This design was run with a modified .lib file in place of the original IHP SG13G2 PDK's. Gate delays, capacitances and power were changed (see the excerpt below), so these are not the results of the original IHP SG13G2. The PDK's .lef, .gds and wire RC files are unchanged.

File: src/rtl/regs_wb_arbiter.sv
// Register-file write-port arbiter: pipeline writeback vs. queued mul/div
// results, with a long-latency scoreboard that raises decode hazard stalls.
//
// Ports:
//   clk, rst                    clock, async active-low reset
//   pipe_we/_reg/_data          pipeline writeback request (no backpressure)
//   md_valid/_ready/_reg/_data  long-latency result push into the FIFO
//   md_issue, md_issue_reg      long-latency op issue (sets busy bit)
//   chk_re_*, chk_addr_*        decode source operands to hazard-check
//   stall                       decode hazard stall (combinational)
//   pipe_hold                   pipeline must not write this cycle
//   err                         sticky: pipe write presented during hold
//   wb_we/_write_reg/_write_data registered register-file write port
module regs_wb_arbiter #(
  parameter int DEPTH    = 2,
  parameter int MAX_WAIT = 4
) (
  input  logic        clk,
  input  logic        rst,
  input  logic        pipe_we,
  input  logic [4:0]  pipe_reg,
  input  logic [31:0] pipe_data,
  input  logic        md_valid,
  output logic        md_ready,
  input  logic [4:0]  md_reg,
  input  logic [31:0] md_data,
  input  logic        md_issue,
  input  logic [4:0]  md_issue_reg,
  input  logic        chk_re_1,
  input  logic        chk_re_2,
  input  logic [4:0]  chk_addr_1,
  input  logic [4:0]  chk_addr_2,
  output logic        stall,
  output logic        pipe_hold,
  output logic        err,
  output logic        wb_we,
  output logic [4:0]  wb_write_reg,
  output logic [31:0] wb_write_data
);

  localparam int PW = (DEPTH > 1) ? $clog2(DEPTH) : 1;
  localparam int CW = $clog2(DEPTH + 1);
  localparam int SW = $clog2(MAX_WAIT + 1);

  localparam logic [PW-1:0] LAST   = PW'(DEPTH - 1);
  localparam logic [CW-1:0] FULL   = CW'(DEPTH);
  localparam logic [SW-1:0] STARVE = SW'(MAX_WAIT);

  logic [4:0]    q_reg  [DEPTH];
  logic [31:0]   q_data [DEPTH];
  logic [PW-1:0] rd_ptr;
  logic [PW-1:0] wr_ptr;
  logic [CW-1:0] count;
  logic [SW-1:0] starve;
  logic [31:0]   busy;
  logic [31:0]   busy_nx;

  logic          pipe_req;
  logic          q_req;
  logic          gnt_p;
  logic          gnt_q;
  logic          push;
  logic          not_full;
  logic [4:0]    head_reg;
  logic [31:0]   head_data;

  assign head_reg  = q_reg[rd_ptr];
  assign head_data = q_data[rd_ptr];

  assign not_full  = (count < FULL);
  // Held low during reset so every output reads 0.
  assign md_ready  = rst & not_full;
  assign pipe_hold = (starve == STARVE);

  assign pipe_req  = pipe_we && (pipe_reg != 5'd0);
  assign q_req     = (count != '0);
  // r0 results complete the handshake but are never stored.
  assign push      = md_valid && not_full && (md_reg != 5'd0);

  assign stall = (chk_re_1 && busy[chk_addr_1])
              || (chk_re_2 && busy[chk_addr_2])
              || (md_issue && busy[md_issue_reg]);

  always_comb begin
    gnt_p = 1'b0;
    gnt_q = 1'b0;
    priority case (1'b1)
      pipe_hold: gnt_q = q_req;
      pipe_req:  gnt_p = 1'b1;
      q_req:     gnt_q = 1'b1;
      default:   ;
    endcase
  end

  // Issue sets after grant clears, so a same-register
  // set and clear leaves the bit set.
  always_comb begin
    busy_nx = busy;
    if (gnt_q)
      busy_nx[head_reg] = 1'b0;
    if (md_issue)
      busy_nx[md_issue_reg] = 1'b1;
    busy_nx[0] = 1'b0;
  end

  always_ff @(posedge clk) begin
    if (push) begin
      q_reg[wr_ptr]  <= md_reg;
      q_data[wr_ptr] <= md_data;
    end
  end

  always_ff @(posedge clk or negedge rst) begin
    if (!rst) begin
      rd_ptr <= '0;
      wr_ptr <= '0;
      count  <= '0;
    end else begin
      if (push)
        wr_ptr <= (wr_ptr == LAST) ? '0 : wr_ptr + PW'(1);
      if (gnt_q)
        rd_ptr <= (rd_ptr == LAST) ? '0 : rd_ptr + PW'(1);
      unique case ({push, gnt_q})
        2'b10:   count <= count + CW'(1);
        2'b01:   count <= count - CW'(1);
        default: ;
      endcase
    end
  end

  always_ff @(posedge clk or negedge rst) begin
    if (!rst) begin
      starve <= '0;
      busy   <= '0;
      err    <= 1'b0;
    end else begin
      if (gnt_q || !q_req)
        starve <= '0;
      else if (gnt_p)
        starve <= starve + SW'(1);
      busy <= busy_nx;
      if (pipe_hold && pipe_req)
        err <= 1'b1;
    end
  end

  always_ff @(posedge clk or negedge rst) begin
    if (!rst) begin
      wb_we         <= 1'b0;
      wb_write_reg  <= '0;
      wb_write_data <= '0;
    end else begin
      wb_we <= gnt_p | gnt_q;
      if (gnt_p) begin
        wb_write_reg  <= pipe_reg;
        wb_write_data <= pipe_data;
      end else if (gnt_q) begin
        wb_write_reg  <= head_reg;
        wb_write_data <= head_data;
      end
    end
  end

endmodule
File: config.mk
export PLATFORM = ihp-sg13g2
export DESIGN_NAME = regs_wb_arbiter
export DESIGN_NICKNAME = d
export VERILOG_FILES = /design/src/rtl/regs_wb_arbiter.sv
export SDC_FILE = /design/constraint.sdc
export NUM_CORES = 1
export LEC_CHECK = 0
export ABC_AREA = 1
export BUFFER_PORTS_ARGS = -buffer_cell sg13g2_buf_2
export CORE_MARGIN = 20
export CORE_UTILIZATION = 40
export DETAILED_ROUTE_END_ITERATION = 10
export GPL_TIMING_DRIVEN = 1
export LIB_FILES = /design/modified/sg13g2_stdcell_typ_1p20V_25C.lib
export PLACE_DENSITY = 0.59
export SYNTH_ARGS = -nofsm -noshare
export SYNTH_HDL_FRONTEND = slang
export SYNTH_SLANG_ARGS = --single-unit
File: constraint.sdc
create_clock -name clk -period 2 [get_ports clk]
set_input_delay 0.1 -clock clk [delete_from_list [all_inputs] [get_ports clk]]
set_output_delay 0.1 -clock clk [all_outputs]
set_load 0.05 [all_outputs]
File: ihp-sg13g2_excerpts/config.mk
# Some lines of ihp-sg13g2/config.mk
# The design's config.mk overrides what is set with ?=.
export DONT_USE_CELLS += \
sg13g2_lgcp_1 \
sg13g2_sighold \
sg13g2_slgcp_1 \
sg13g2_dfrbp_2
export MIN_ROUTING_LAYER    ?= Metal2
export MAX_ROUTING_LAYER    ?= Metal5
File: ihp-sg13g2_excerpts/tech.lef
# Some lines of ihp-sg13g2/lef/sg13g2_tech.lef
LAYER Metal1
  TYPE ROUTING ;
  DIRECTION HORIZONTAL ;
  PITCH 0.42 ;
  WIDTH 0.16 ;
END Metal1
LAYER Metal2
  TYPE ROUTING ;
  DIRECTION VERTICAL ;
  PITCH 0.48 ;
  WIDTH 0.20 ;
END Metal2
LAYER Metal3
  TYPE ROUTING ;
  DIRECTION HORIZONTAL ;
  PITCH 0.42 ;
  WIDTH 0.20 ;
END Metal3
LAYER Metal4
  TYPE ROUTING ;
  DIRECTION VERTICAL ;
  PITCH 0.48 ;
  WIDTH 0.20 ;
END Metal4
LAYER Metal5
  TYPE ROUTING ;
  DIRECTION HORIZONTAL ;
  PITCH 0.42 ;
  WIDTH 0.20 ;
END Metal5
# Some lines of ihp-sg13g2/lef/sg13g2_stdcell.lef
SITE CoreSite
  CLASS CORE ;
  SIZE 0.48 BY 3.78 ;
END CoreSite
File: ihp-sg13g2_excerpts/setRC.tcl
# Some lines of ihp-sg13g2/setRC.tcl
# kohm/um and pF/um, for estimates until the routed wires are extracted.
set_layer_rc -layer Metal2 -resistance 2.53519E-03 -capacitance 1.69121E-04
set_layer_rc -layer Metal3 -resistance 1.54329E-03 -capacitance 1.82832E-04
set_layer_rc -layer Metal4 -resistance 6.31424E-04 -capacitance 1.66454E-04
set_layer_rc -layer Metal5 -resistance 6.84051E-04 -capacitance 8.57431E-05
set_wire_rc -signal -resistance 2.07259E-03 -capacitance 1.73072E-04
set_wire_rc -clock -resistance 2.48603E-03 -capacitance 1.44812E-04
File: ihp-sg13g2_excerpts/modified/cells.lib
/* modified .lib (not the original values) */
/* An excerpt, not the whole library; the values are the modified ones that the flow read. It holds,
   for a selection of cell families, the type with the most total area after synthesis (run 1). Some
   cells of the worst setup path after layout (run 1) are included. Delay tables are given for some
   arcs of that path, cut to the rows and columns near its slews and loads. Where several tables fit
   an arc's edges, the slowest sets its delay; tables that set no delay on this path are left out.
   Further tables are examples, with their first few index points only. Other cells, attributes and
   tables are omitted. */
/* /design/modified/sg13g2_stdcell_typ_1p20V_25C.lib (modified) */
library (sg13g2_stdcell_typ_1p20V_25C) {
  delay_model : table_lookup;
  capacitive_load_unit (1,pf);
  leakage_power_unit : "1pW";
  time_unit : "1ns";
  voltage_unit : "1V";
  nom_voltage : 1.2;
  power_lut_template (POWER_7x7ds1) {
    variable_1 : input_transition_time;
    variable_2 : total_output_net_capacitance;
  }
  lu_table_template (TIMING_DELAY_7x7ds1) {
    variable_1 : input_net_transition;
    variable_2 : total_output_net_capacitance;
  }
  power_lut_template (passive_POWER_7x1ds1) {
    variable_1 : input_transition_time;
  }
  cell (sg13g2_a21oi_1) {
    area : 9.072;
    cell_leakage_power : 80.1339;
    pin (Y) {
      direction : "output";
      function : "!((A1*A2)+B1)";
      timing () {
        related_pin : "B1";
        timing_sense : negative_unate;
        timing_type : combinational;
        when : "(A1 * !A2)";
        cell_rise (TIMING_DELAY_7x7ds1) {
          index_1 ("0.0186, 0.0966");
          index_2 ("0.001, 0.0234");
          values ( \
            "0.0535447, 0.215237", \
            "0.0864838, 0.257874" \
          );
        }
      }
    }
    pin (A1) {
      direction : "input";
      capacitance : 0.00268239;
      rise_capacitance : 0.00265747;
      fall_capacitance : 0.00270731;
    }
    pin (A2) {
      direction : "input";
      capacitance : 0.00271405;
      rise_capacitance : 0.00275528;
      fall_capacitance : 0.00267281;
    }
    pin (B1) {
      direction : "input";
      capacitance : 0.00256168;
      rise_capacitance : 0.00262443;
      fall_capacitance : 0.00249893;
    }
  }
  cell (sg13g2_buf_2) {
    area : 9.072;
    pin (X) {
      direction : "output";
      function : "A";
      timing () {
        related_pin : "A";
        timing_sense : positive_unate;
        timing_type : combinational;
        cell_rise (TIMING_DELAY_7x7ds1) {
          index_1 ("0.0186, 0.0966");
          index_2 ("0.001, 0.0468, 0.078");
          values ( \
            "0.0723281, 0.162801, 0.219257", \
            "0.120626, 0.212493, 0.268888" \
          );
        }
      }
    }
    pin (A) {
      direction : "input";
      capacitance : 0.00225256;
      rise_capacitance : 0.00229018;
      fall_capacitance : 0.00221495;
    }
  }
  cell (sg13g2_buf_8) {
    area : 23.5872;
    cell_leakage_power : 415.614;
    pin (X) {
      direction : "output";
      function : "A";
    }
    pin (A) {
      direction : "input";
      capacitance : 0.00736657;
      rise_capacitance : 0.00748961;
      fall_capacitance : 0.00724354;
    }
  }
  cell (sg13g2_dfrbpq_1) {
    area : 48.9888;
    cell_leakage_power : 439.044;
    pin (Q) {
      direction : "output";
      function : "IQ";
      timing () {
        related_pin : "CLK";
        timing_sense : non_unate;
        timing_type : rising_edge;
        cell_rise (TIMING_DELAY_7x7ds1) {
          index_1 ("0.0186, 0.0966, 0.174");
          index_2 ("0.001, 0.0234, 0.039");
          values ( \
            "0.226652, 0.321256, 0.384064", \
            "0.28113, 0.376568, 0.439544", \
            "0.31835, 0.413612, 0.476573" \
          );
        }
      }
    }
    pin (CLK) {
      direction : "input";
      capacitance : 0.00243732;
      rise_capacitance : 0.00261303;
      fall_capacitance : 0.00223232;
      internal_power () {
        rise_power (passive_POWER_7x1ds1) {
          index_1 ("0.0186, 0.0966, 0.174");
          values ( \
            "0.0210994, 0.0203616, 0.020412" \
          );
        }
      }
    }
    pin (D) {
      direction : "input";
      capacitance : 0.00124927;
      rise_capacitance : 0.00124039;
      fall_capacitance : 0.00125815;
    }
    pin (RESET_B) {
      direction : "input";
      capacitance : 0.00447626;
      rise_capacitance : 0.004485;
      fall_capacitance : 0.00446897;
    }
    ff (IQ,IQN) {
      clear : "RESET_B'";
      clocked_on : "CLK";
      next_state : "D";
    }
  }
  cell (sg13g2_inv_1) {
    area : 5.4432;
    cell_leakage_power : 57.3329;
    pin (Y) {
      direction : "output";
      function : "!(A)";
      timing () {
        related_pin : "A";
        timing_sense : negative_unate;
        timing_type : combinational;
        cell_fall (TIMING_DELAY_7x7ds1) {
          index_1 ("0.0186, 0.0966, 0.174, 0.3294");
          index_2 ("0.001, 0.0234, 0.039");
          values ( \
            "0.0202815, 0.0735912, 0.10874", \
            "0.0404779, 0.120207, 0.158592", \
            "0.0514149, 0.154933, 0.200095", \
            "0.0652475, 0.206897, 0.265157" \
          );
        }
      }
    }
    pin (A) {
      direction : "input";
      capacitance : 0.00209324;
      rise_capacitance : 0.00213102;
      fall_capacitance : 0.00205547;
    }
  }
  cell (sg13g2_mux2_1) {
    area : 18.144;
    cell_leakage_power : 211.852;
    pin (X) {
      direction : "output";
      function : "(!S*A0)+(S*A1)";
      timing () {
        related_pin : "A0";
        timing_sense : positive_unate;
        timing_type : combinational;
        cell_rise (TIMING_DELAY_7x7ds1) {
          index_1 ("0.0186, 0.0966, 0.174");
          index_2 ("0.001, 0.0234, 0.039");
          values ( \
            "0.0762072, 0.144328, 0.187146", \
            "0.110464, 0.178905, 0.221816", \
            "0.133775, 0.203078, 0.246127" \
          );
        }
      }
    }
    pin (A0) {
      direction : "input";
      capacitance : 0.00233566;
      rise_capacitance : 0.00237133;
      fall_capacitance : 0.00229999;
    }
    pin (A1) {
      direction : "input";
      capacitance : 0.00242307;
      rise_capacitance : 0.0024586;
      fall_capacitance : 0.00238755;
    }
    pin (S) {
      direction : "input";
      capacitance : 0.00424226;
      rise_capacitance : 0.00428114;
      fall_capacitance : 0.00420339;
    }
  }
  cell (sg13g2_nand2_1) {
    area : 7.2576;
    cell_leakage_power : 45.4975;
    pin (Y) {
      direction : "output";
      function : "!(A*B)";
      timing () {
        related_pin : "A";
        timing_sense : negative_unate;
        timing_type : combinational;
        cell_rise (TIMING_DELAY_7x7ds1) {
          index_1 ("0.0186, 0.0966, 0.174");
          index_2 ("0.001, 0.0234");
          values ( \
            "0.0306693, 0.117261", \
            "0.0590026, 0.174843", \
            "0.0731421, 0.220466" \
          );
        }
      }
    }
    pin (A) {
      direction : "input";
      capacitance : 0.00288593;
      rise_capacitance : 0.00292764;
      fall_capacitance : 0.00284422;
    }
    pin (B) {
      direction : "input";
      capacitance : 0.00297812;
      rise_capacitance : 0.00309603;
      fall_capacitance : 0.0028602;
    }
  }
  cell (sg13g2_nor2_1) {
    area : 7.2576;
    cell_leakage_power : 76.2896;
    pin (Y) {
      direction : "output";
      function : "!(A+B)";
      internal_power () {
        related_pin : "B";
        rise_power (POWER_7x7ds1) {
          index_1 ("0.0186, 0.0966");
          index_2 ("0.001, 0.0234, 0.039");
          values ( \
            "0.00418671, 0.00496979, 0.00497449", \
            "0.00403036, 0.00449504, 0.00456162" \
          );
        }
      }
    }
    pin (A) {
      direction : "input";
      capacitance : 0.00228051;
      rise_capacitance : 0.00225914;
      fall_capacitance : 0.00230189;
    }
    pin (B) {
      direction : "input";
      capacitance : 0.00218929;
      rise_capacitance : 0.00224458;
      fall_capacitance : 0.00213401;
    }
  }
  cell (sg13g2_nor3_2) {
    area : 16.3296;
    pin (Y) {
      direction : "output";
      function : "!(A+B+C)";
      timing () {
        related_pin : "C";
        timing_sense : negative_unate;
        timing_type : combinational;
        cell_rise (TIMING_DELAY_7x7ds1) {
          index_1 ("0.0186, 0.0966");
          index_2 ("0.001, 0.0468, 0.078");
          values ( \
            "0.0490758, 0.268738, 0.414205", \
            "0.073699, 0.299809, 0.446036" \
          );
        }
      }
    }
    pin (A) {
      direction : "input";
      capacitance : 0.00431977;
      rise_capacitance : 0.00427043;
      fall_capacitance : 0.0043691;
    }
    pin (B) {
      direction : "input";
      capacitance : 0.00431385;
      rise_capacitance : 0.00431261;
      fall_capacitance : 0.00431508;
    }
    pin (C) {
      direction : "input";
      capacitance : 0.00417889;
      rise_capacitance : 0.00430736;
      fall_capacitance : 0.0040504;
    }
  }
  cell (sg13g2_o21ai_1) {
    area : 9.072;
    cell_leakage_power : 69.652;
    pin (Y) {
      direction : "output";
      function : "!((A1+A2)*B1)";
      timing () {
        related_pin : "A1";
        timing_sense : negative_unate;
        timing_type : combinational;
        cell_rise (TIMING_DELAY_7x7ds1) {
          index_1 ("0.0186, 0.0966");
          index_2 ("0.001, 0.0234");
          values ( \
            "0.0641678, 0.214682", \
            "0.0915344, 0.245791" \
          );
        }
      }
      internal_power () {
        related_pin : "B1";
        rise_power (POWER_7x7ds1) {
          index_1 ("0.0186, 0.0966, 0.174");
          index_2 ("0.001, 0.0234");
          values ( \
            "0.00357311, 0.00465665", \
            "0.00324953, 0.00415867", \
            "0.00356237, 0.00385347" \
          );
        }
      }
    }
    pin (A1) {
      direction : "input";
      capacitance : 0.00350641;
      rise_capacitance : 0.00360275;
      fall_capacitance : 0.00341008;
    }
    pin (A2) {
      direction : "input";
      capacitance : 0.00347422;
      rise_capacitance : 0.00366864;
      fall_capacitance : 0.00327981;
    }
    pin (B1) {
      direction : "input";
      capacitance : 0.00333802;
      rise_capacitance : 0.0034316;
      fall_capacitance : 0.00324443;
    }
  }
  cell (sg13g2_tiehi) {
    area : 7.2576;
    cell_leakage_power : 48.1949;
    pin (L_HI) {
      direction : "output";
      function : "1";
    }
  }
  cell (sg13g2_xnor2_1) {
    area : 14.5152;
    cell_leakage_power : 177.238;
    pin (Y) {
      direction : "output";
      function : "!(A^B)";
      timing () {
        related_pin : "A";
        timing_sense : non_unate;
        timing_type : combinational;
        cell_rise (TIMING_DELAY_7x7ds1) {
          index_1 ("0.0186, 0.0966");
          index_2 ("0.001, 0.0234, 0.039");
          values ( \
            "0.0467806, 0.160317, 0.237658", \
            "0.0704665, 0.187981, 0.265636" \
          );
        }
      }
    }
    pin (A) {
      direction : "input";
      capacitance : 0.00466609;
      rise_capacitance : 0.00469363;
      fall_capacitance : 0.00463854;
    }
    pin (B) {
      direction : "input";
      capacitance : 0.0042233;
      rise_capacitance : 0.00424098;
      fall_capacitance : 0.00420562;
    }
  }
}
(results with the modified .lib)
======== Use of the excerpt's cells after synthesis (run 1) ========
instances and area
  cell type         count  area (um2)
  dfrbpq_1          151    7397.3
  o21ai_1           134    1215.6
  nor2_1            163    1183.0
  nand2_1           95     689.5
  inv_1             115    626.0
  mux2_1            34     616.9
  a21oi_1           60     544.3
  buf_8             13     306.6
  nor3_2            14     228.6
  buf_2             14     127.0
  xnor2_1           3      43.5
  tiehi             1      7.3
  other types (15)  126    1370.5
  total             923    14356.2

======== Slew, load and delay along the final worst setup path (run 1) ========
Extracted parasitics: loads include the wires, and delays are computed at the effective capacitance, not at the whole load.
launch
  path type ............................... input -> output
  input arrival ........................... 0.1000 ns
arc by arc
  cell type      timing arc  edges         input wire delay (ns)  slew at the input (ns)  fanout  output load (pF)  arc delay (ns)  output arrival (ns)
  dlygate4sd3_1  A -> X      rise -> rise  0.0000                 0.0001                  1       0.0037            0.4450          0.5450
  buf_2          A -> X      rise -> rise  0.0000                 0.0479                  5       0.0257            0.1394          0.6844
  inv_1          A -> Y      rise -> fall  0.0005                 0.0805                  4       0.0214            0.1037          0.7886
  nor3_2         C -> Y      fall -> rise  0.0001                 0.0871                  5       0.0307            0.2164          1.0050
  inv_1          A -> Y      rise -> fall  0.0004                 0.2364                  1       0.0027            0.0659          1.0713
  a21oi_1        B1 -> Y     fall -> rise  0.0000                 0.0491                  1       0.0079            0.1171          1.1885
  nor2_1         B -> Y      rise -> fall  0.0001                 0.1114                  1       0.0034            0.0573          1.2459
  nand2_1        B -> Y      fall -> rise  0.0000                 0.0371                  1       0.0033            0.0533          1.2992
  nor2_1         B -> Y      rise -> fall  0.0000                 0.0404                  1       0.0029            0.0349          1.3342
  nor2_1         B -> Y      fall -> rise  0.0000                 0.0264                  1       0.0082            0.0853          1.4195
  nor2_1         A -> Y      rise -> fall  0.0002                 0.0915                  1       0.0045            0.0643          1.4840
  nand2_1        A -> Y      fall -> rise  0.0000                 0.0403                  1       0.0046            0.0537          1.5377
  buf_4          A -> X      rise -> rise  0.0000                 0.0510                  1       0.0534            0.1688          1.7065
end of the path
  data arrival time ....................... 1.7072 ns
  required time ........................... 1.9000 ns
  setup slack ............................. 0.1928 ns

(results with the modified .lib)
==> run summary, run 1 <==
Status: finished with violations
Failing checks: max-fanout violations
Largest register FFs: 64
Reg2reg path depth: 8
Hold path depth: 5
Max clock buf depth: 3
Pre-CTS WS: 241 ps
Largest cells by area after synthesis: dfrbpq_1 (52%), o21ai_1 (8.5%), nor2_1 (8.2%)
I/O pin count: 138
Period utilization: 90.4%
Initial DRC Count: 277
Peak supply drop: 20300 µV
Vias in the first global route: 7488
Root Buffer: buf_8
Main synth FF type: dfrbpq_1
Mapped Cells: 923
Crit path max fanout: 5
Sw frac: 18.0%
Height of the die: 229 µm
Yosys warning count: 1
Insertion delay to the later sink of the worst-skew pair: 470 ps
Combinational share of power: 21.5%
Clock slew at reported path FFs: 40 ps
End of the worst hold path: busy[19]$_DFF_PN0_
P_leak: 0.908 µW
Max-fanout violation count: 1
Overall Power: 20000 µW
Largest net degree at the start of global routing: 17
RSZ-0062 raised after global routing: false
Nature of the critical path startpoint: primary input
Die area: 52600 µm²
TritonCTS Buffers: 49
R2R Path Start: count[1]$_DFFE_PN0P_
Skew final: 9.71 ps
Fin cells: 1298
Netlist cell types: 27
Worst min-delay path startpoint: md_issue_reg[0]
R2r endpoint: q_data[0][16]$_DFFE_PP_
Net switching power: 3590 µW
First-pass GRT wire length: 50000 µm
Remaining global-route overflow: 0
Share of the synthesized area in the top cell type: 51.5%
WS Path Type: primary input to output pin
Post-Syn Area: 14400 µm²
Worst EP arrival: 1710 ps
Fin. Hold Viols: 0
Vias/cell: 5.49
Vias after detailed routing: 7129
Worst Hold Class: primary input to flip-flop
Fmax: 553 MHz
DRC: 0
Area of the core: 35000 µm²
Initial core utilization: 41.0%
PortBufs: 137
P per Cell Area: 1060 nW/µm²
Synth area leader: dfrbpq_1
Fillers: 2026
Sequential area share after synthesis: 51.5%
Seq pwr share: 59.9%
Wirelength per Cell: 25.0 µm
Internal: 16400 µW
Router iterations before antenna repair: 4
Average size of a mapped cell: 15.6 µm²
Top flop regs: q_data x64, wb_write_data x32, busy x31
Data required, critical path: 1900 ps
Final Max Tran Viols: 0
Post-synth top cells: nor2_1 (163), dfrbpq_1 (151), o21ai_1 (134), inv_1 (115), nand2_1 (95)
Initial antenna violation count: 0
Min cycle time layout: 1810 ps
Worst setup margin: 193 ps
Antenna Nets Post-Route: 0
Post-detail-place hpwl: 24700 µm
Fraction of layout cells with a size suffix above 1: 17.6%
Area growth syn-to-layout: 31.2%
Setup TNS: 0 ps
Final #Nets: 1387
Gpl congestion: 0.547
Post-synthesis register bit count: 151
Reg2Reg Setup Slack: 290 ps
Placed insts: 1159
Ant diodes: 0
Rel. slew slack: 79.3%
Drt total wl: 32500 µm
Tapcells: 0
Clock share of power: 18.5%
Postcts setup bufs: 0
Clock sink total: 151
Die width: 229 µm
Total track usage: 8.32%
H-tree depth: 5
Largest Register: q_data
# Max-Cap Violations: 0
Most frequent cell after synthesis: nor2_1
Site Rows: 49
Slew @ Worst Pin: 520 ps
Final setup viols: 0
Worst setup EP type: output pin
CTS tree: built
==> repair_timing <==
action | in CTS | in global routing
endpoints found under the setup margin | 0 | 1
hold buffers | 81 | 0
resized for setup | 0 | 1
endpoints found under the hold margin | 136 | 0
==> worst max path at each step <==
| stage | start | end | slack (ps) | depth (start not counted) |
|---|---|---|---|---|
| 2_1_floorplan | starve[0]$_DFF_PN0_ | wb_write_data[16]$_DFFE_PN0P_ | 550 | 8 |
| 3_3_place_gp | count[1]$_DFFE_PN0P_ | q_data[0][16]$_DFFE_PP_ | 290 | 8 |
| 3_5_place_dp | count[1]$_DFFE_PN0P_ | q_data[0][16]$_DFFE_PP_ | 240 | 8 |
| 4_1_cts | md_issue_reg[3] | stall | 160 | 13 |
| 5_1_grt | busy[23]$_DFF_PN0_ | stall | 20 | 13 |
| 6_report | md_issue_reg[3] | stall | 190 | 13 |
==> metal layers <==
layer | routed length (µm) | global-route usage (%) | up-vias
Metal5 | 0 | 0 | -
Metal4 | 945 | 0 | 0
Metal3 | 15100 | 13.9 | 136
Metal2 | 16400 | 20.0 | 3201
Metal1 | - | - | 3792
==> layout make-up <==
type / count / area, µm² / area share, %
clock buffer: 58 / 1590 / 8.42
timing repair buffer: 293 / 3120 / 16.6
tie: 74 / 537 / 2.85
sequential: 151 / 7400 / 39.3
inverter: 127 / 720 / 3.83
multi-input combinational: 595 / 5470 / 29.0
==> power groups by stage <==
stage	logic (µW)	registers, µW	clock network [µW]
6_report	4300	12000	3710
5_1_grt	4710	12100	3880
4_1_cts	4320	12000	3750
3_5_place_dp	4200	12100	0
3_3_place_gp	4190	12100	0
2_1_floorplan	2840	12500	0
==> through the flow <==
step                instance area, µm²  util, %  hold slack [ps]
CTS                              18800     53.7             98.1
floorplan                        14900        -              224
finish                           18800     53.8              121
detailed placement               15900     45.4              326
global placement                 15900     45.4              327
global route                     18800     53.8              115
==> placed cells by master, fill, tap and decap left out, drive strengths merged <==
| master | n |
|---|---|
| nand2b | 1 |
| inv | 127 |
| mux2 | 34 |
| a22oi | 31 |
| xnor2 | 3 |
| xor2 | 1 |
| o21ai | 134 |
| nor2 | 165 |
| nor2b | 5 |
| buf | 270 |
| a21oi | 60 |
| nand3b | 1 |
| dfrbpq | 151 |
| dlygate4sd3 | 81 |
| nand2 | 97 |
| nand3 | 1 |
| nor3 | 51 |
| tiehi | 74 |
| a21o | 11 |
==> worst max-delay path, stage by stage <==
cell,delay [ps]
dlygate4sd3_1,440
buf_2,140
inv_1,100
nor3_2,220
inv_1,70
a21oi_1,120
nor2_1,60
nand2_1,50
nor2_1,30
nor2_1,90
nor2_1,60
nand2_1,50
buf_4,170
==> logic make-up (layout without fill, tap and decap cells) <==
family | Yosys count | in the layout | share of synthesized area, %
other | 1 | 74 | 0.0506
AOI/OAI and AO/OA | 236 | 236 | 15.6
buffers and inverters | 176 | 478 | 10.3
DFF | 151 | 151 | 51.5
xor gates and xnor gates | 4 | 4 | 0.404
and+or+nand+nor | 321 | 321 | 17.8
muxes | 34 | 34 | 4.30
Note: power is estimated with default switching activity, not from simulation.
==> inputs of run 2 (changes only) <==
--- a/config.mk
+++ b/config.mk
@@ -12,7 +12,7 @@
 export DETAILED_ROUTE_END_ITERATION = 10
 export GPL_TIMING_DRIVEN = 1
 export LIB_FILES = /design/modified/sg13g2_stdcell_typ_1p20V_25C.lib
-export PLACE_DENSITY = 0.59
+export PLACE_DENSITY = 0.61
 export SYNTH_ARGS = -nofsm -noshare
 export SYNTH_HDL_FRONTEND = slang
 export SYNTH_SLANG_ARGS = --single-unit
==> constraint.sdc (replaced) <==
create_clock -name clk -period 1.6 [get_ports clk]
set_input_delay 0.08 -clock clk [delete_from_list [all_inputs] [get_ports clk]]
set_output_delay 0.08 -clock clk [all_outputs]
set_load 0.05 [all_outputs]
(results with the modified .lib)
==> run 2 against run 1 <==
Net effect: the run ends with max-fanout violations, negative setup slack unresolved; non-clock buffer count grew 25; via count rose by 3.2%; power increased by 27%; global-route usage barely moved; largest cell class unchanged; core utilization rose by 1.6 points; die area is the same.
==> run summary, run 2 (synthesis gave the netlist of run 1 again) <==
Largest register FFs: 64
Crit path max fanout: 4
P_leak: 0.891 µW
Insertion delay to the later sink of the worst-skew pair: 470 ps
Final Max Tran Viols: 0
Placed insts: 1171
Root Buffer: buf_8
Data required, critical path: 1520 ps
P per Cell Area: 1310 nW/µm²
Ant diodes: 0
I/O pin count: 138
First-pass GRT wire length: 50200 µm
Height of the die: 229 µm
Fin. Hold Viols: 0
Total track usage: 8.32%
Max clock buf depth: 3
Fin Hold WS: 40.6 ps
Site Rows: 49
Fin cells: 1323
Worst EP arrival: 1600 ps
Area growth syn-to-layout: 35.0%
Wirelength per Cell: 25.0 µm
Top flop regs: q_data x64, wb_write_data x32, busy x31
PortBufs: 137
Most frequent cells in the layout: buf_2 (168), nor2_1 (143), dfrbpq_1 (135)
Final #Nets: 1412
# Max-Cap Violations: 0
Cell family with most CP delay: simple AND/OR/NAND/NOR gates
Min cycle time layout: 1680 ps
Antenna Nets Post-Route: 0
Fmax: 595 MHz
Worst-path cell chain: inv_2 > nor2_1 > a21oi_1 > inv_1 > nor2_2 > nor2b_2 > nor2_2 > nand2_2 > nor2_2 > nor2_2 > nor2_2 > nand2_2 > buf_8
RSZ-0062 raised after global routing: true
Die width: 229 µm
Failing checks: max-fanout violations, negative setup slack
Die area: 52600 µm²
Fraction of layout cells with a size suffix above 1: 25.2%
Worst setup EP type: output pin
CP bufs+invs: 3
Skew final: 6.77 ps
CTS tree: built
Gpl congestion: 0.532
Crit-path max cell delay: 250 ps
Status: finished with violations
Initial antenna violation count: 0
Final setup viols: 1
Largest net degree at the start of global routing: 17
Overall Power: 25300 µW
Remaining global-route overflow: 0
Initial DRC Count: 272
Slew @ Worst Pin: 415 ps
DRC: 0
WS Path Type: flip-flop to output pin
H-tree depth: 5
TritonCTS Buffers: 49
Multi-input logic area: 5700 µm²
Critical path's slowest cell: dfrbpq_1
Worst Hold Class: primary input to flip-flop
Area of the core: 35000 µm²
Hold path depth: 5
Tapcells: 0
Fillers: 1958
Vias/cell: 5.56
Largest Register: q_data
Peak supply drop: 20800 µV
Drt total wl: 33100 µm
Worst path most repeated cell: nor2_2
Most common cell after layout, fill and taps aside: buf_2
FF+latch area: 7430 µm²
Period utilization: 105%
Rel. slew slack: 83.5%
Vias in the first global route: 7559
Initial core utilization: 41.0%
Pre-CTS WS: 28.7 ps
Clock sink total: 151
Layout Utilization: 55.3%
Vias after detailed routing: 7354
Worst setup margin: -81.5 ps
Number of cells on the critical path: 13
Post-detail-place hpwl: 25100 µm
Reg2reg path depth: 7
Router iterations before antenna repair: 5
Max-fanout violation count: 1
Clock slew at reported path FFs: 30 ps
Nature of the critical path startpoint: flip-flop
==> run 2: cell count changes in the layout (fill, tap and decap cells not counted), sizes merged <==
cell	previous run	this run
buf	270	293
dlygate4sd3	81	83
==> run 2: final cells by class <==
class,instances,area share (%)
inverter,127,3.94
clock buffer,58,8.18
multi-input combinational,595,29.4
timing repair buffer,318,17.4
sequential,151,38.3
tie,74,2.77
==> run 2: worst paths after layout <==
path | slack [ps] | from | endpoint
setup reg to reg | 120 | count[1]$_DFFE_PN0P_ | q_data[1][31]$_DFFE_PP_
hold reg to reg | 390 | err$_DFFE_PN0P_ | err$_DFFE_PN0P_
max in group asynchronous | 460 | rst | wb_write_data[28]$_DFFE_PN0P_
setup / recovery | -80 | busy[23]$_DFF_PN0_ | stall
hold / removal | 40 | md_issue | busy[17]$_DFF_PN0_
min in group asynchronous | 440 | rst | busy[2]$_DFF_PN0_
==> run 2: tightest hold or removal path: stages <==
cell and delay [ps]:
buf_2 70, inv_1 80, nor2_1 110, nand2_1 70, o21ai_1 40
==> run 2: where the power goes <==
part | internal [µW] | switching [µW] | total, µW
sequential | 14500 | 564 | 15100
combinational | 2800 | 2850 | 5640
clock | 3440 | 1180 | 4620
==> run 2: layer usage <==
layer	part of all wire, %	vias up	wire length, µm	global-route usage [%]
Metal5	0.0060	-	2	0
Metal4	2.9	2	953	0.101
Metal3	46	151	15100	13.6
Metal2	52	3357	17100	20.3
Metal1	-	3844	-	-
==> run 2: stage by stage <==
stage	area [µm²]	TNS, ps
floorplan	14900	0
global placement	16000	0
detailed placement	16000	0
CTS	19200	-67.4
global route	19400	-191
finish	19400	-81.5
==> run 2: what timing repair did <==
item | in CTS | in global routing
hold endpoints to repair | 136 | 0
setup buffers | 7 | 4
hold buffers | 83 | 0
resized for setup | 52 | 43
gates cloned | 0 | 0
endpoints found under the setup margin | 1 | 53
pin swaps | 11 | 10
==> inputs of run 3 (changes only) <==
--- a/config.mk
+++ b/config.mk
@@ -9,6 +9,7 @@
 export BUFFER_PORTS_ARGS = -buffer_cell sg13g2_buf_2
 export CORE_MARGIN = 20
 export CORE_UTILIZATION = 40
+export CTS_BUF_LIST = sg13g2_buf_16
 export DETAILED_ROUTE_END_ITERATION = 10
 export GPL_TIMING_DRIVEN = 1
 export LIB_FILES = /design/modified/sg13g2_stdcell_typ_1p20V_25C.lib
(results with the modified .lib)
==> run 3 against run 2 <==
Net effect: combinational power is 0.9% lower; design area is 2.2% higher; the flow finishes with violations (max-fanout violations); first-iteration DRC count is 1.1% lower; sequential power hardly changed; critical path depth stayed put.
==> run summary, run 3 (synthesis gave the netlist of run 1 again) <==
Status: finished with violations
Failing checks: max-fanout violations
Vias/cell: 5.52
WS Path Type: flip-flop to output pin
Reg2Reg Setup Slack: 100 ps
Rel. slew slack: 82.8%
Metal2 Usage GRT: 19.6%
GR peak layer: Metal2
Worst-path cell chain: inv_2 > nor2_2 > a21oi_2 > inv_2 > nor2_2 > nor2b_1 > nor2_2 > nand2_2 > nor2_2 > nor2_2 > nor2_2 > nand2_2 > buf_8
Antenna Nets Post-Route: 0
P_leak: 0.882 µW
CP bufs+invs: 3
Design area: 19800 µm²
Reg2reg path depth: 7
Height of the die: 229 µm
Largest register FFs: 64
Initial DRC Count: 269
Gpl congestion: 0.532
GRT Metal4 Usage: 0.134%
Site Rows: 49
Final #Nets: 1395
R2R Path Start: starve[0]$_DFF_PN0_
Peak supply drop: 12800 µV
Min cycle time layout: 1550 ps
Pre-CTS WS: 28.7 ps
Worst path most repeated cell: nor2_2
Ant diodes: 0
Skew final: 5.72 ps
Layout Utilization: 56.5%
Root Buffer: buf_16
Die width: 229 µm
RSZ-0062 raised after global routing: true
Initial core utilization: 41.0%
Final setup viols: 0
Clock share of power: 23.5%
DRC: 0
Period utilization: 96.8%
Area growth syn-to-layout: 37.9%
Nature of the critical path startpoint: flip-flop
Critical path's slowest cell: dfrbpq_1
TritonCTS Buffers: 49
End of the worst hold path: wb_write_reg[3]$_DFFE_PN0P_
Crit path max fanout: 4
Seq pwr share: 55.8%
First-pass GRT wire length: 49200 µm
Sw frac: 17.6%
Top flop regs: q_data x64, wb_write_data x32, busy x31
CTS tree: built
Clock slew at reported path FFs: 30 ps
Fin. Hold Viols: 0
Slew @ Worst Pin: 431 ps
Max clock buf depth: 3
Remaining global-route overflow: 0
Max-fanout violation count: 1
Most common cell after layout, fill and taps aside: buf_2
Fmax: 645 MHz
Cell family with most CP delay: simple AND/OR/NAND/NOR gates
Number of cells on the critical path: 13
# Max-Cap Violations: 0
Largest net degree at the start of global routing: 17
Vias in the first global route: 7466
Placed insts: 1171
Dpl cell area: 16000 µm²
Worst EP arrival: 1470 ps
Worst Hold Class: primary input to flip-flop
Worst setup EP type: output pin
Overall Power: 27000 µW
Tapcells: 0
H-tree depth: 5
Most frequent cells in the layout: buf_2 (158), nor2_1 (141), o21ai_1 (134), dfrbpq_1 (134), inv_1 (100)
Fin cells: 1306
Final Max Tran Viols: 0
Clock sink total: 151
P per Cell Area: 1370 nW/µm²
Initial antenna violation count: 0
Net switching power: 4760 µW
R2r endpoint: wb_write_data[8]$_DFFE_PN0P_
I/O pin count: 138
Internal: 22300 µW
Fraction of layout cells with a size suffix above 1: 25.0%
Worst setup margin: 50.7 ps
Router iterations before antenna repair: 5
Die area: 52600 µm²
Worst min-delay path startpoint: pipe_reg[3]
Largest Register: q_data
Crit-path max cell delay: 240 ps
Area of the core: 35000 µm²
Vias after detailed routing: 7209
Insertion delay to the later sink of the worst-skew pair: 360 ps
Data required, critical path: 1520 ps
Total track usage: 8.14%
Combinational share of power: 20.7%
Drt total wl: 32600 µm
Hold path depth: 3
Post-detail-place hpwl: 25100 µm
Wirelength per Cell: 24.9 µm
PortBufs: 137
GR Util Metal3: 13.4%
run 3: through the flow:
stage                     hold WS (ps)  setup TNS, ps
after detailed placement           311              0
after floorplan                    204              0
final                             24.5              0
after global placement             303              0
after CTS                         1.46              0
after global routing              8.63          -66.4
run 3: metal layers:
layer,share of wire (%),up-vias,wire length (µm)
Metal5,0,-,0
Metal4,3.0,0,963
Metal3,46,134,15000
Metal2,51,3259,16600
Metal1,-,3816,-
run 3: worst max path at each step:
stage | from | to | slack [ps]
after floorplan | starve[0]$_DFF_PN0_ | wb_write_data[16]$_DFFE_PN0P_ | 150
after global placement | pipe_reg[2] | wb_write_data[19]$_DFFE_PN0P_ | 40
after detailed placement | starve[0]$_DFF_PN0_ | wb_write_data[8]$_DFFE_PN0P_ | 30
after CTS | busy[19]$_DFF_PN0_ | stall | 0.9
after global routing | busy[23]$_DFF_PN0_ | stall | -70
final | busy[23]$_DFF_PN0_ | stall | 50
run 3: power by group through the flow:
stage | registers (µW) | clock network (µW) | logic, µW
final | 15100 | 6350 | 5590
after global routing | 15200 | 6590 | 6080
after CTS | 15000 | 6410 | 5430
after detailed placement | 15100 | 0 | 5260
after global placement | 15100 | 0 | 5210
after floorplan | 15600 | 0 | 3540
run 3: final cells by class:
| cell class | instances | area, µm² |
|---|---|---|
| clock buffers | 49 | 2220 |
| tie cells | 74 | 537 |
| fillers | 1910 | 15200 |
| multi-input cells | 595 | 5680 |
| flip-flops and latches | 151 | 7430 |
| repair buffers | 301 | 3120 |
| inverters | 127 | 767 |
| clock inverters | 9 | 49.0 |
run 3: tightest hold or removal path, stage by stage:
cell,delay (ps)
buf_2,100
a22oi_1,110
o21ai_1,50
run 3: repair_timing:
item	CTS	global route
setup buffers	0	10
hold endpoints to repair	103	0
endpoints found under the setup margin	1	63
gates cloned	0	0
pin swaps	1	15
gates resized for setup	21	80
hold buffers	67	0
